==> config.mk <==
export PLATFORM = ihp-sg13g2
export DESIGN_NAME = spi_cmd_decoder
export DESIGN_NICKNAME = d
export VERILOG_FILES = /design/src/rtl/spi_cmd_decoder.sv
export SDC_FILE = /design/constraint.sdc
export NUM_CORES = 1
export LEC_CHECK = 0
export BUFFER_PORTS_ARGS = -buffer_cell sg13g2_buf_2
export CAP_MARGIN = 20
export CORE_ASPECT_RATIO = 1.4
export CORE_MARGIN = 17
export CORE_UTILIZATION = 57
export DETAILED_ROUTE_END_ITERATION = 7
export PLACE_DENSITY_LB_ADDON = 0.2
export RECOVER_POWER = 50
export SLEW_MARGIN = 10
export SYNTH_ARGS = -nofsm -noshare
export SYNTH_HDL_FRONTEND = slang
export SYNTH_SLANG_ARGS = --single-unit
==> constraint.sdc <==
create_clock -name clk -period 3 [get_ports clk]
set_clock_uncertainty 0.1 [all_clocks]
set_input_delay 0.6 -clock clk [delete_from_list [all_inputs] [get_ports clk]]
set_output_delay 0.6 -clock clk [all_outputs]
set_load 0.005 [all_outputs]
==> src/rtl/spi_cmd_decoder.sv <==
// SPI slave byte-level frame parser: READ/WRITE commands with big-endian address and burst auto-increment.
// Define SPI_CMD_STATUS_EN to add the RDSR (0x05) status opcode; the default build treats 0x05 as illegal.
module spi_cmd_decoder #(
   parameter logic [7:0]  CMD_READ  = 8'h03,
   parameter logic [7:0]  CMD_WRITE = 8'h02,
   parameter int unsigned ADDR_W    = 16
) (
   input  logic              clk,
   input  logic              rst,
   input  logic              cs_n,
   input  logic              rx_valid,
   input  logic [7:0]        rx_byte,
   output logic [ADDR_W-1:0] mem_addr,
   output logic              mem_wr,
   output logic [7:0]        mem_wdata,
   output logic              mem_rd,
   input  logic [7:0]        mem_rdata,
   output logic              tx_load,
   output logic [7:0]        tx_byte,
   output logic              cmd_err
);

   localparam int unsigned NBYTES = ADDR_W / 8;
   localparam int unsigned CNT_W  = $clog2(NBYTES + 1);
`ifdef SPI_CMD_STATUS_EN
   localparam logic [7:0]  CMD_RDSR = 8'h05;
`endif

   typedef enum logic [2:0] {
      S_IDLE,
      S_CMD,
      S_ADDR,
      S_WRITE,
      S_READ,
      S_ERR
   } state_t;

   state_t            state_q, state_d;
   logic              is_read_q, is_read_d;
   logic [CNT_W-1:0]  cnt_q, cnt_d;
   logic [ADDR_W-1:0] addr_q, addr_d;
   logic [7:0]        wdata_q, wdata_d;
   logic              wr_q, wr_d;
   logic              rd_q, rd_d;
   logic              rd_pend_q, rd_pend_d;
   logic              tx_load_q, tx_load_d;
   logic [7:0]        tx_byte_q, tx_byte_d;
   logic              err_q, err_d;
`ifdef SPI_CMD_STATUS_EN
   logic              err_sticky_q, err_sticky_d;
   logic              wr_seen_q, wr_seen_d;
`endif

   always_comb begin
      state_d   = state_q;
      is_read_d = is_read_q;
      cnt_d     = cnt_q;
      addr_d    = addr_q;
      wdata_d   = wdata_q;
      wr_d      = 1'b0;
      rd_d      = 1'b0;
      rd_pend_d = rd_q;
      tx_load_d = 1'b0;
      tx_byte_d = tx_byte_q;
      err_d     = 1'b0;
`ifdef SPI_CMD_STATUS_EN
      err_sticky_d = err_sticky_q | err_q;
      wr_seen_d    = wr_seen_q | wr_q;
`endif

      // Post-write increment and read-data hand-off run regardless of cs_n so pending strobes finish.
      if (wr_q) begin
         addr_d = addr_q + ADDR_W'(1);
      end
      if (rd_pend_q) begin
         tx_load_d = 1'b1;
         tx_byte_d = mem_rdata;
      end

      if (cs_n) begin
         state_d = S_IDLE;
      end else begin
         case (state_q)
            S_IDLE: state_d = S_CMD;
            S_CMD: begin
               if (rx_valid) begin
                  if (rx_byte == CMD_READ || rx_byte == CMD_WRITE) begin
                     is_read_d = (rx_byte == CMD_READ);
                     cnt_d     = '0;
                     state_d   = S_ADDR;
`ifdef SPI_CMD_STATUS_EN
                  end else if (rx_byte == CMD_RDSR) begin
                     tx_load_d    = 1'b1;
                     tx_byte_d    = {6'b0, err_sticky_q, wr_seen_q};
                     err_sticky_d = 1'b0;
                     wr_seen_d    = 1'b0;
                     state_d      = S_ERR;
`endif
                  end else begin
                     err_d   = 1'b1;
                     state_d = S_ERR;
                  end
               end
            end
            S_ADDR: begin
               if (rx_valid) begin
                  addr_d = (addr_q << 8) | ADDR_W'(rx_byte);
                  cnt_d  = cnt_q + CNT_W'(1);
                  if (cnt_q == CNT_W'(NBYTES - 1)) begin
                     state_d = is_read_q ? S_READ : S_WRITE;
                     rd_d    = is_read_q;
                  end
               end
            end
            S_WRITE: begin
               if (rx_valid) begin
                  wr_d    = 1'b1;
                  wdata_d = rx_byte;
               end
            end
            S_READ: begin
               if (rx_valid) begin
                  addr_d = addr_q + ADDR_W'(1);
                  rd_d   = 1'b1;
               end
            end
            S_ERR:   state_d = S_ERR;
            default: state_d = S_IDLE;
         endcase
      end
   end

   always_ff @(posedge clk or posedge rst) begin
      if (rst) begin
         state_q   <= S_IDLE;
         is_read_q <= 1'b0;
         cnt_q     <= '0;
         addr_q    <= '0;
         wdata_q   <= '0;
         wr_q      <= 1'b0;
         rd_q      <= 1'b0;
         rd_pend_q <= 1'b0;
         tx_load_q <= 1'b0;
         tx_byte_q <= '0;
         err_q     <= 1'b0;
      end else begin
         state_q   <= state_d;
         is_read_q <= is_read_d;
         cnt_q     <= cnt_d;
         addr_q    <= addr_d;
         wdata_q   <= wdata_d;
         wr_q      <= wr_d;
         rd_q      <= rd_d;
         rd_pend_q <= rd_pend_d;
         tx_load_q <= tx_load_d;
         tx_byte_q <= tx_byte_d;
         err_q     <= err_d;
      end
   end

`ifdef SPI_CMD_STATUS_EN
   always_ff @(posedge clk or posedge rst) begin
      if (rst) begin
         err_sticky_q <= 1'b0;
         wr_seen_q    <= 1'b0;
      end else begin
         err_sticky_q <= err_sticky_d;
         wr_seen_q    <= wr_seen_d;
      end
   end
`endif

   assign mem_addr  = addr_q;
   assign mem_wr    = wr_q;
   assign mem_wdata = wdata_q;
   assign mem_rd    = rd_q;
   assign tx_load   = tx_load_q;
   assign tx_byte   = tx_byte_q;
   assign cmd_err   = err_q;

endmodule

==> results of run 1 <==
-- metal layers --
layer   GRT usage, %  routed length, µm  part of all wire [%]  vias up
Metal1             -                  -                     -     1188
Metal2         25.45               4911                    52     1041
Metal3         11.76               3719                    39       97
Metal4        0.8270                879                   9.2        2
Metal5             0                 24                  0.25        -
-- power by group --
group,total (mW),switching [mW],internal (mW)
combinational,0.315,0.160,0.155
clock,0.242,0.127,0.115
sequential,1.01,0.0863,0.928
total,1.57,0.373,1.20
-- state kept, by name, summed over array words and instances, names as in the netlist --
name,flops
mem_wdata,8
mem_wr,1
mem_rd,1
rd_pend_q,1
cmd_err,1
tx_load,1
tx_byte,8
cnt_q,2
mem_addr,16
is_read_q,1
state_q,3
-- final cells by class --
class	instances	share of cell area, %
multi-input combinational	214	43.41
sequential	43	40.58
timing repair buffer	77	11.81
clock buffer	9	2.517
inverter	11	1.153
clock inverter	5	0.5243
-- final timing paths --
kind                            start           end  slack [ps]  cells past startpoint
setup / recovery                 cs_n   mem_addr[3]        1310                      7
hold / removal                 mem_rd     rd_pend_q         110                      0
setup reg to reg           state_q[2]   mem_addr[1]        1440                      6
hold reg to reg                mem_rd     rd_pend_q         110                      0
max in group asynchronous         rst    tx_byte[2]        1480                      5
min in group asynchronous         rst  mem_wdata[1]         590                      2
-- metrics by stage --
stage	hold slack, ps	std cells	instance area [µm²]
finish	112.6	359	5191
global route	118.4	359	5191
CTS	111.5	359	5238
detailed placement	98.56	345	5080
global placement	94.66	345	5080
floorplan	91.07	282	4532
-- Yosys cell counts --
| cell | count | area, µm² |
|---|---|---|
| nand4_1 | 7 | 76.20 |
| nand3b_1 | 1 | 12.70 |
| nor2b_1 | 7 | 63.50 |
| nor3_1 | 10 | 90.72 |
| buf_1 | 8 | 58.06 |
| nand2_1 | 24 | 174.2 |
| a21oi_1 | 17 | 154.2 |
| nor4_1 | 8 | 87.09 |
| and2_1 | 4 | 36.29 |
| nor2b_2 | 1 | 12.70 |
| nor4_2 | 1 | 21.77 |
| a21o_1 | 8 | 101.6 |
| or3_1 | 1 | 12.70 |
| nor2_2 | 2 | 21.77 |
| o21ai_1 | 30 | 272.2 |
| mux2_1 | 17 | 308.4 |
| nand3_1 | 14 | 127.0 |
| nand2b_1 | 10 | 90.72 |
| dfrbpq_1 | 43 | 2107 |
| a221oi_1 | 5 | 72.58 |
| xnor2_1 | 15 | 217.7 |
| inv_1 | 11 | 59.88 |
| xor2_1 | 2 | 29.03 |
| or2_1 | 5 | 45.36 |
| nor3_2 | 1 | 16.33 |
| nor2_1 | 16 | 116.1 |
| buf_2 | 6 | 54.43 |
| and3_2 | 1 | 12.70 |
| and3_1 | 2 | 25.40 |
| a22oi_1 | 5 | 54.24 |
-- kinds of logic after synthesis --
logic type / synth area share, %
DFF: 46.48
muxes: 6.806
AOI/OAI and AO/OA: 14.45
xor gates and xnor gates: 5.445
buffers and inverters: 3.803
and+or+nand+nor: 23.02
-- critical path: stages --
cell and delay, ps:
buf_2 90, or2_1 160, nor3_1 370, buf_1 240, nor3_1 70, a22oi_1 100
o21ai_1 60
-- layout by cell type, fill, tap and decap left out, drive strengths merged --
cell type and instances:
a21o 8, a21oi 17, a221oi 5, a22oi 5
and2 4, and3 3, buf 86, dfrbpq 43
inv 16, mux2 17, nand2 24, nand2b 10
nand3 14, nand3b 1, nand4 7, nor2 18
nor2b 8, nor3 11, nor4 9, o21ai 30
or2 5, or3 1, xnor2 15, xor2 2
==> metrics, run 1 <==
DP Worst Slack=1109 ps; share of post-route cells with drive strength above 1=12.53%; Worst-path clk slew=40 ps; RSZ-0062 raised after global routing=no; CTS H-tree depth=3; CP required=3010 ps; IO Pins=56; max_slew headroom=82.49%; Ant. Diodes=0; Tap Count=0; Synth cell types=30; root buf cell=buf_4; Hold Fails Final Rpt=0; number of hold buffers added after cts=0; setup tns final=0 ps; IO Port Bufs=55; setup violators final=0; post-synthesis sequential area ratio=46.48%; Starting Density=59.31%; Critical Path Sink Type=register; DR iter-0 viols=221; Clk Latency, worst-skew pair=230 ps; final weighted congestion in routability-driven placement=0.5283; Rows=27; DRC Markers=0; Routed Antenna Nets=0; global-route wire length before repair=15.18 mm; total CTS buffers=9; P&R area growth vs syn=14.53%; CP Max Fanout=7; Max Fclk=593.3 MHz; Pre-Repair DR Iteration Count=4; maxcap violations=0; routed vias=2,328; Tmin final=1686 ps; type of the worst min-delay path=reg -> reg; leak pwr=175.4 nW; routed vias/inst=6.485; die height=139.5 µm; final max-slew violation count=0; Overall Power=1.572 mW; clk sinks=43; Seq. cell area=2107 µm²; die width=109.4 µm; post-synth net total=302; status=completed; Synth Cell Area=4532 µm²; pin slew with the least headroom to its limit=439.2 ps; initial antenna violation count=0; Tot GR Track Use=8.997%; WS Path Type=in -> reg; CTS tree=built; Yosys Warn Count=1; Post-Synthesis Cells=282; final net count=376; Setup WS post-layout=1314 ps; pin count of the biggest net entering global routing=9; Worst IR Drop VDD=1779 µV; Post-CTS Setup Bufs=0; Avg Synthesized Cell Area=16.07 µm²; Tcrit/Tclk final=56.18%; CORE AREA=7642 µm²; clock tree buffer depth=2; #FFs+latches synth=43; HPWL Detailed=7.633 mm; pwr dens=302.8 nW/µm²; DR WL/cell=26.55 µm; Die Area=15,260 µm²; Post-Route WL=9.533 mm; footprint of the multi-input gates=2253 µm²; final core occ=67.93%; layout filler cell count=391; pins over their fanout limit=0; vias in the first global route=2,363; # resized after CTS=0; crit path DAT=1700 ps; total gr overflow=0; Critical Path Source Type=input pin
No activity file was read; power rests on OpenSTA's default activity.
==> run 2, diff against run 1 <==
--- a/config.mk
+++ b/config.mk
@@ -9,7 +9,7 @@
 export CAP_MARGIN = 20
 export CORE_ASPECT_RATIO = 1.4
 export CORE_MARGIN = 17
-export CORE_UTILIZATION = 57
+export CORE_UTILIZATION = 50
 export DETAILED_ROUTE_END_ITERATION = 7
 export PLACE_DENSITY_LB_ADDON = 0.2
 export RECOVER_POWER = 50
==> constraint.sdc (replaced) <==
create_clock -name clk -period 1.4 [get_ports clk]
set_clock_uncertainty 0.1 [all_clocks]
set_input_delay 0.28 -clock clk [delete_from_list [all_inputs] [get_ports clk]]
set_output_delay 0.28 -clock clk [all_outputs]
set_load 0.005 [all_outputs]
==> run 2 against run 1 <==
Sequential share of layout area is 2.4 points lower. Clock power is 120% higher. Core utilization is 5.2 points lower. Combinational power grew to 2.5 times the previous value. Cell area is 6.3% higher. Global-route usage is 0.42 points lower. Non-clock buffer count is 33 higher. Cell count is 9.2% higher. Clock-buffer cell count stayed put. Total power is 120% higher. Critical endpoint is now mem_addr[8].
==> metrics, run 2 (synthesis gave the netlist of run 1 again) <==
Tcrit/Tclk final=92.93%; Max Fclk=768.6 MHz; pin count of the biggest net entering global routing=9; Tmin final=1301 ps; r2r worst-path depth=6; IO Port Bufs=55; total gr overflow=0; initial antenna violation count=0; crit path DAT=1310 ps; final net count=409; Tap Count=0; type of the worst min-delay path=reg -> reg; routed vias/inst=6.263; clk sinks=43; die width=114.5 µm; RSZ-0062 raised after global routing=no; pin slew with the least headroom to its limit=257.8 ps; Starting Density=51.58%; CTS H-tree depth=3; layout filler cell count=484; final weighted congestion in routability-driven placement=0.5302; R2R Path End=mem_addr[8]; Critical Path Source Type=register; CP required=1410 ps; global-route wire length before repair=15.95 mm; setup violators final=0; Int Power=2.620 mW; Ant. Diodes=0; Die Area=16,790 µm²; sw frac=23.76%; Rows=29; setup tns final=0 ps; max_slew headroom=89.72%; maxcap violations=0; total CTS buffers=9; final max-slew violation count=0; DR iter-0 viols=222; pwr dens=623.1 nW/µm²; reg2reg setup slack=100 ps; P&R area growth vs syn=21.70%; final core occ=62.77%; status=completed; root buf cell=buf_4; number of hold buffers added after cts=0; DP Worst Slack=47.51 ps; leak pwr=227.6 nW; WL Metal2=5.163 mm; most common cell after layout, fill and taps aside=buf_2; CTS tree=built; DR top layer=Metal4; Clk Latency, worst-skew pair=230 ps; pins over their fanout limit=0; Metal4 WL=601 µm; WS Path Type=reg -> reg; switching power=816.6 µW; Tot GR Track Use=8.577%; clock network fraction of total power=15.4%; Hold Fails Final Rpt=0; Routed Antenna Nets=0; die height=146.7 µm; Worst IR Drop VDD=4769 µV; Setup crit start=mem_addr[3]; Critical Path Sink Type=register; Worst-path clk slew=50 ps; Setup WS post-layout=98.98 ps; HPWL Detailed=7.968 mm; Metal3 wire len=4.158 mm; CORE AREA=8787 µm²; clock tree buffer depth=2; Seq pwr share=61.7%; share of post-route cells with drive strength above 1=18.88%; CP endpoint=mem_addr[8]; CP Max Fanout=7; Pre-Repair DR Iteration Count=4; DR WL/cell=25.31 µm; vias in the first global route=2,462; max FFs per register=16; routed vias=2,455; reg2reg start=mem_addr[3]; logic gate share of total power=22.9%; DRC Markers=0; IO Pins=56; most frequent cells in the layout=buf_2 (56), buf_1 (52), dfrbpq_1 (43); Post-Route WL=9.923 mm
-- run 2: worst min path at each step --
stage	from	end	slack [ps]	cells past startpoint
finish	mem_rd	rd_pend_q	110	0
floorplan	rd_pend_q	tx_load	90	0
detailed placement	mem_rd	rd_pend_q	90	0
global placement	rd_pend_q	tx_load	90	0
global route	cs_n	state_q[0]	90	2
CTS	cs_n	state_q[0]	90	2
-- run 2: layout make-up --
class / count / area [µm²] / share of cell area [%]
sequential: 43 / 2107 / 38.19
clock inverter: 5 / 27.22 / 0.4934
multi-input combinational: 214 / 2259 / 40.95
clock buffer: 9 / 130.6 / 2.368
timing repair buffer: 110 / 932.6 / 16.91
inverter: 11 / 59.88 / 1.086
-- run 2: metrics by stage --
step / cell area [µm²] / instances / hold WS, ps / power (mW)
floorplan: 4532 / 282 / 91.07 / 2.552
global placement: 5362 / 374 / 94.57 / 2.938
detailed placement: 5362 / 374 / 94.32 / 2.953
CTS: 5519 / 388 / 94.38 / 3.486
global route: 5516 / 392 / 92.15 / 3.633
finish: 5516 / 392 / 105.9 / 3.437
-- run 2: timing repair --
action / 4_1_cts / 5_1_grt
resized for setup: 0 / 4
setup endpoints to repair: 0 / 9
setup buffers: 0 / 4
-- run 2: routing by layer --
layer | vias to the layer above | GRT usage (%)
Metal1 | 1253 | -
Metal2 | 1094 | 23.01
Metal3 | 108 | 12.26
Metal4 | 0 | 0.02730
Metal5 | - | 0
-- run 2: power by group through the flow --
| stage | Clock (mW) | Sequential, mW | Combinational (mW) |
|---|---|---|---|
| global placement | 0 | 2.14 | 0.801 |
| global route | 0.599 | 2.15 | 0.884 |
| floorplan | 0 | 2.15 | 0.405 |
| finish | 0.528 | 2.12 | 0.788 |
| detailed placement | 0 | 2.14 | 0.808 |
| CTS | 0.548 | 2.12 | 0.815 |
-- run 2: worst max-delay path: stages (launching register included) --
cell and delay (ps):
dfrbpq_1 210, nand4_1 130, buf_1 170, or3_1 200, xnor2_1 130, a221oi_1 150
o21ai_1 90
==> run 3, diff against run 2 <==
--- a/config.mk
+++ b/config.mk
@@ -11,6 +11,7 @@
 export CORE_MARGIN = 17
 export CORE_UTILIZATION = 50
 export DETAILED_ROUTE_END_ITERATION = 7
+export HOLD_SLACK_MARGIN = 0.05
 export PLACE_DENSITY_LB_ADDON = 0.2
 export RECOVER_POWER = 50
 export SLEW_MARGIN = 10
==> constraint.sdc (replaced) <==
create_clock -name clk -period 1.1 [get_ports clk]
set_clock_uncertainty 0.1 [all_clocks]
set_input_delay 0.22 -clock clk [delete_from_list [all_inputs] [get_ports clk]]
set_output_delay 0.22 -clock clk [all_outputs]
set_load 0.005 [all_outputs]
==> run 3 against run 2 <==
The run now ends with negative setup slack unresolved. Clock-buffer cell count up 1. Cell area grew 18%. Sequential share of layout area down 5.4 points. Cell count increased by 19%. Worst hold slack lost 19 ps. Non-clock buffer count is 74 higher. Critical path depth did not move. Routed wire length rose by 14%. Total power increased by 37%. Critical endpoint is now mem_addr[11]. Highest routed layer is now Metal5.
==> metrics, run 3 (synthesis gave the netlist of run 1 again) <==
die height=146.7 µm; DR iter-0 viols=191; initial antenna violation count=0; vias in the first global route=2,767; CP Max Fanout=5; HPWL Detailed=8.571 mm; Rows=29; final net count=483; Tmin final=1194 ps; Critical Path Sink Type=register; total CTS buffers=9; routed vias/inst=6.026; Hold Fails Final Rpt=0; CTS H-tree depth=3; CORE AREA=8787 µm²; Buf+Inv Stages, Crit Path=1; final weighted congestion in routability-driven placement=0.5276; Metal3 wire len=4.482 mm; WHS Endpoint=tx_byte[0]; pin count of the biggest net entering global routing=9; clock tree buffer depth=2; DR WL/cell=24.23 µm; IO Port Bufs=55; placed cell area=5969 µm²; Tot GR Track Use=9.344%; hold path cells=2; clk sinks=43; number of hold buffers added after cts=0; crit path DAT=1200 ps; WL Metal2=5.748 mm; CTS tree=built; Int Power=3.557 mW; footprint of the multi-input gates=2448 µm²; logic gate share of total power=28.5%; Hold Startpoint=mem_rdata[0]; R2R Path End=mem_addr[11]; leak pwr=186.7 nW; RSZ-0062 raised after global routing=yes; maxcap violations=0; Clk Latency, worst-skew pair=230 ps; Metal4 WL=1.034 mm; pin slew with the least headroom to its limit=235.1 ps; final max-slew violation count=0; Tcrit/Tclk final=108.5%; clock network fraction of total power=14.4%; die width=114.5 µm; DRC Markers=0; Max Fclk=837.8 MHz; Critical Path Source Type=register; setup violators final=12; Pre-Repair DR Iteration Count=4; r2r worst-path depth=6; share of post-route cells with drive strength above 1=34.69%; global-route wire length before repair=17.56 mm; Seq. cell area=2130 µm²; kind of cell adding the most delay to the critical path=simple AND/OR/NAND/NOR gates; Routed Antenna Nets=0; IO Pins=56; switching power=1.149 mW; CP max stage delay=210 ps; layout filler cell count=407; reg2reg setup slack=-90 ps; P&R area growth vs syn=43.35%; Worst IR Drop VDD=9085 µV; root buf cell=buf_4; Die Area=16,790 µm²; max FFs per register=16; Non-Filler Cell Area, Final=6497 µm²; Overall Power=4.707 mW; total gr overflow=0; max_slew headroom=90.63%; Post-Route WL=11.31 mm; routed vias=2,814; Starting Density=51.58%; pins over their fanout limit=0; sw frac=24.41%; pwr dens=724.4 nW/µm²; crit path cell chain=nand4_1 -> buf_4 -> nor2_2 -> nand2b_1 -> a221oi_1 -> o21ai_1; slowest library cell on the worst path=dfrbpq_2; reg2reg start=mem_addr[1]; DP Worst Slack=-143.5 ps; most frequent cells in the layout=buf_1 (84), buf_2 (84), o21ai_1 (30), dfrbpq_1 (30), nand2_1 (22); Setup WS post-layout=-93.58 ps; failing checks=negative setup slack; status=complete, but fails checks; Tap Count=0; Ant. Diodes=0; type of the worst min-delay path=in -> reg; Worst-path clk slew=40 ps; WS Path Type=reg -> reg; CP required=1100 ps; Seq pwr share=57.1%
run 3: power by group through the flow:
stage | Combinational (mW) | Sequential (mW) | Clock (mW)
floorplan | 0.556 | 2.75 | 0
global placement | 1.20 | 2.70 | 0
detailed placement | 1.21 | 2.71 | 0
CTS | 1.28 | 2.68 | 0.706
global route | 1.46 | 2.72 | 0.761
finish | 1.34 | 2.69 | 0.678
run 3: cell type report:
class | instances | share of cell area [%]
clock buffers | 10 | 2.122
clock inverters | 5 | 0.4189
inverters | 11 | 0.9495
multi-input cells | 214 | 37.67
flip-flops and latches | 43 | 32.78
repair buffers | 184 | 26.05
run 3: per-stage QoR:
stage               cells  TNS (ps)  hold slack [ps]  util, %
floorplan             282    -632.9            91.07        -
global placement      431     -1451            96.03    67.93
detailed placement    431     -2081            97.43    67.93
CTS                   458    -376.9            67.31    72.23
global route          467     -1855            57.72    73.94
finish                467    -627.6            86.56    73.94
run 3: worst max path at each step:
stage / startpoint / endpoint / slack, ps / cells after the start
after global routing: mem_addr[2] / mem_addr[8] / -170 / 7
after CTS: mem_addr[6] / mem_addr[8] / -70 / 7
final: mem_addr[1] / mem_addr[11] / -90 / 6
after floorplan: mem_addr[7] / mem_addr[13] / -140 / 5
after global placement: rx_byte[7] / state_q[1] / -120 / 7
after detailed placement: rx_byte[7] / state_q[1] / -140 / 7
run 3: layer usage:
layer	global-route usage [%]	vias up	part of all wire, %
Metal1	-	1401	-
Metal2	25.03	1284	51
Metal3	13.10	125	40
Metal4	0.3822	4	9.1
Metal5	0	-	0.43
run 3: what timing repair did:
| action | in CTS | in global routing |
|---|---|---|
| resized for setup | 27 | 38 |
| endpoints found under the setup margin | 22 | 30 |
| setup buffers | 13 | 13 |
| pin swaps | 18 | 31 |
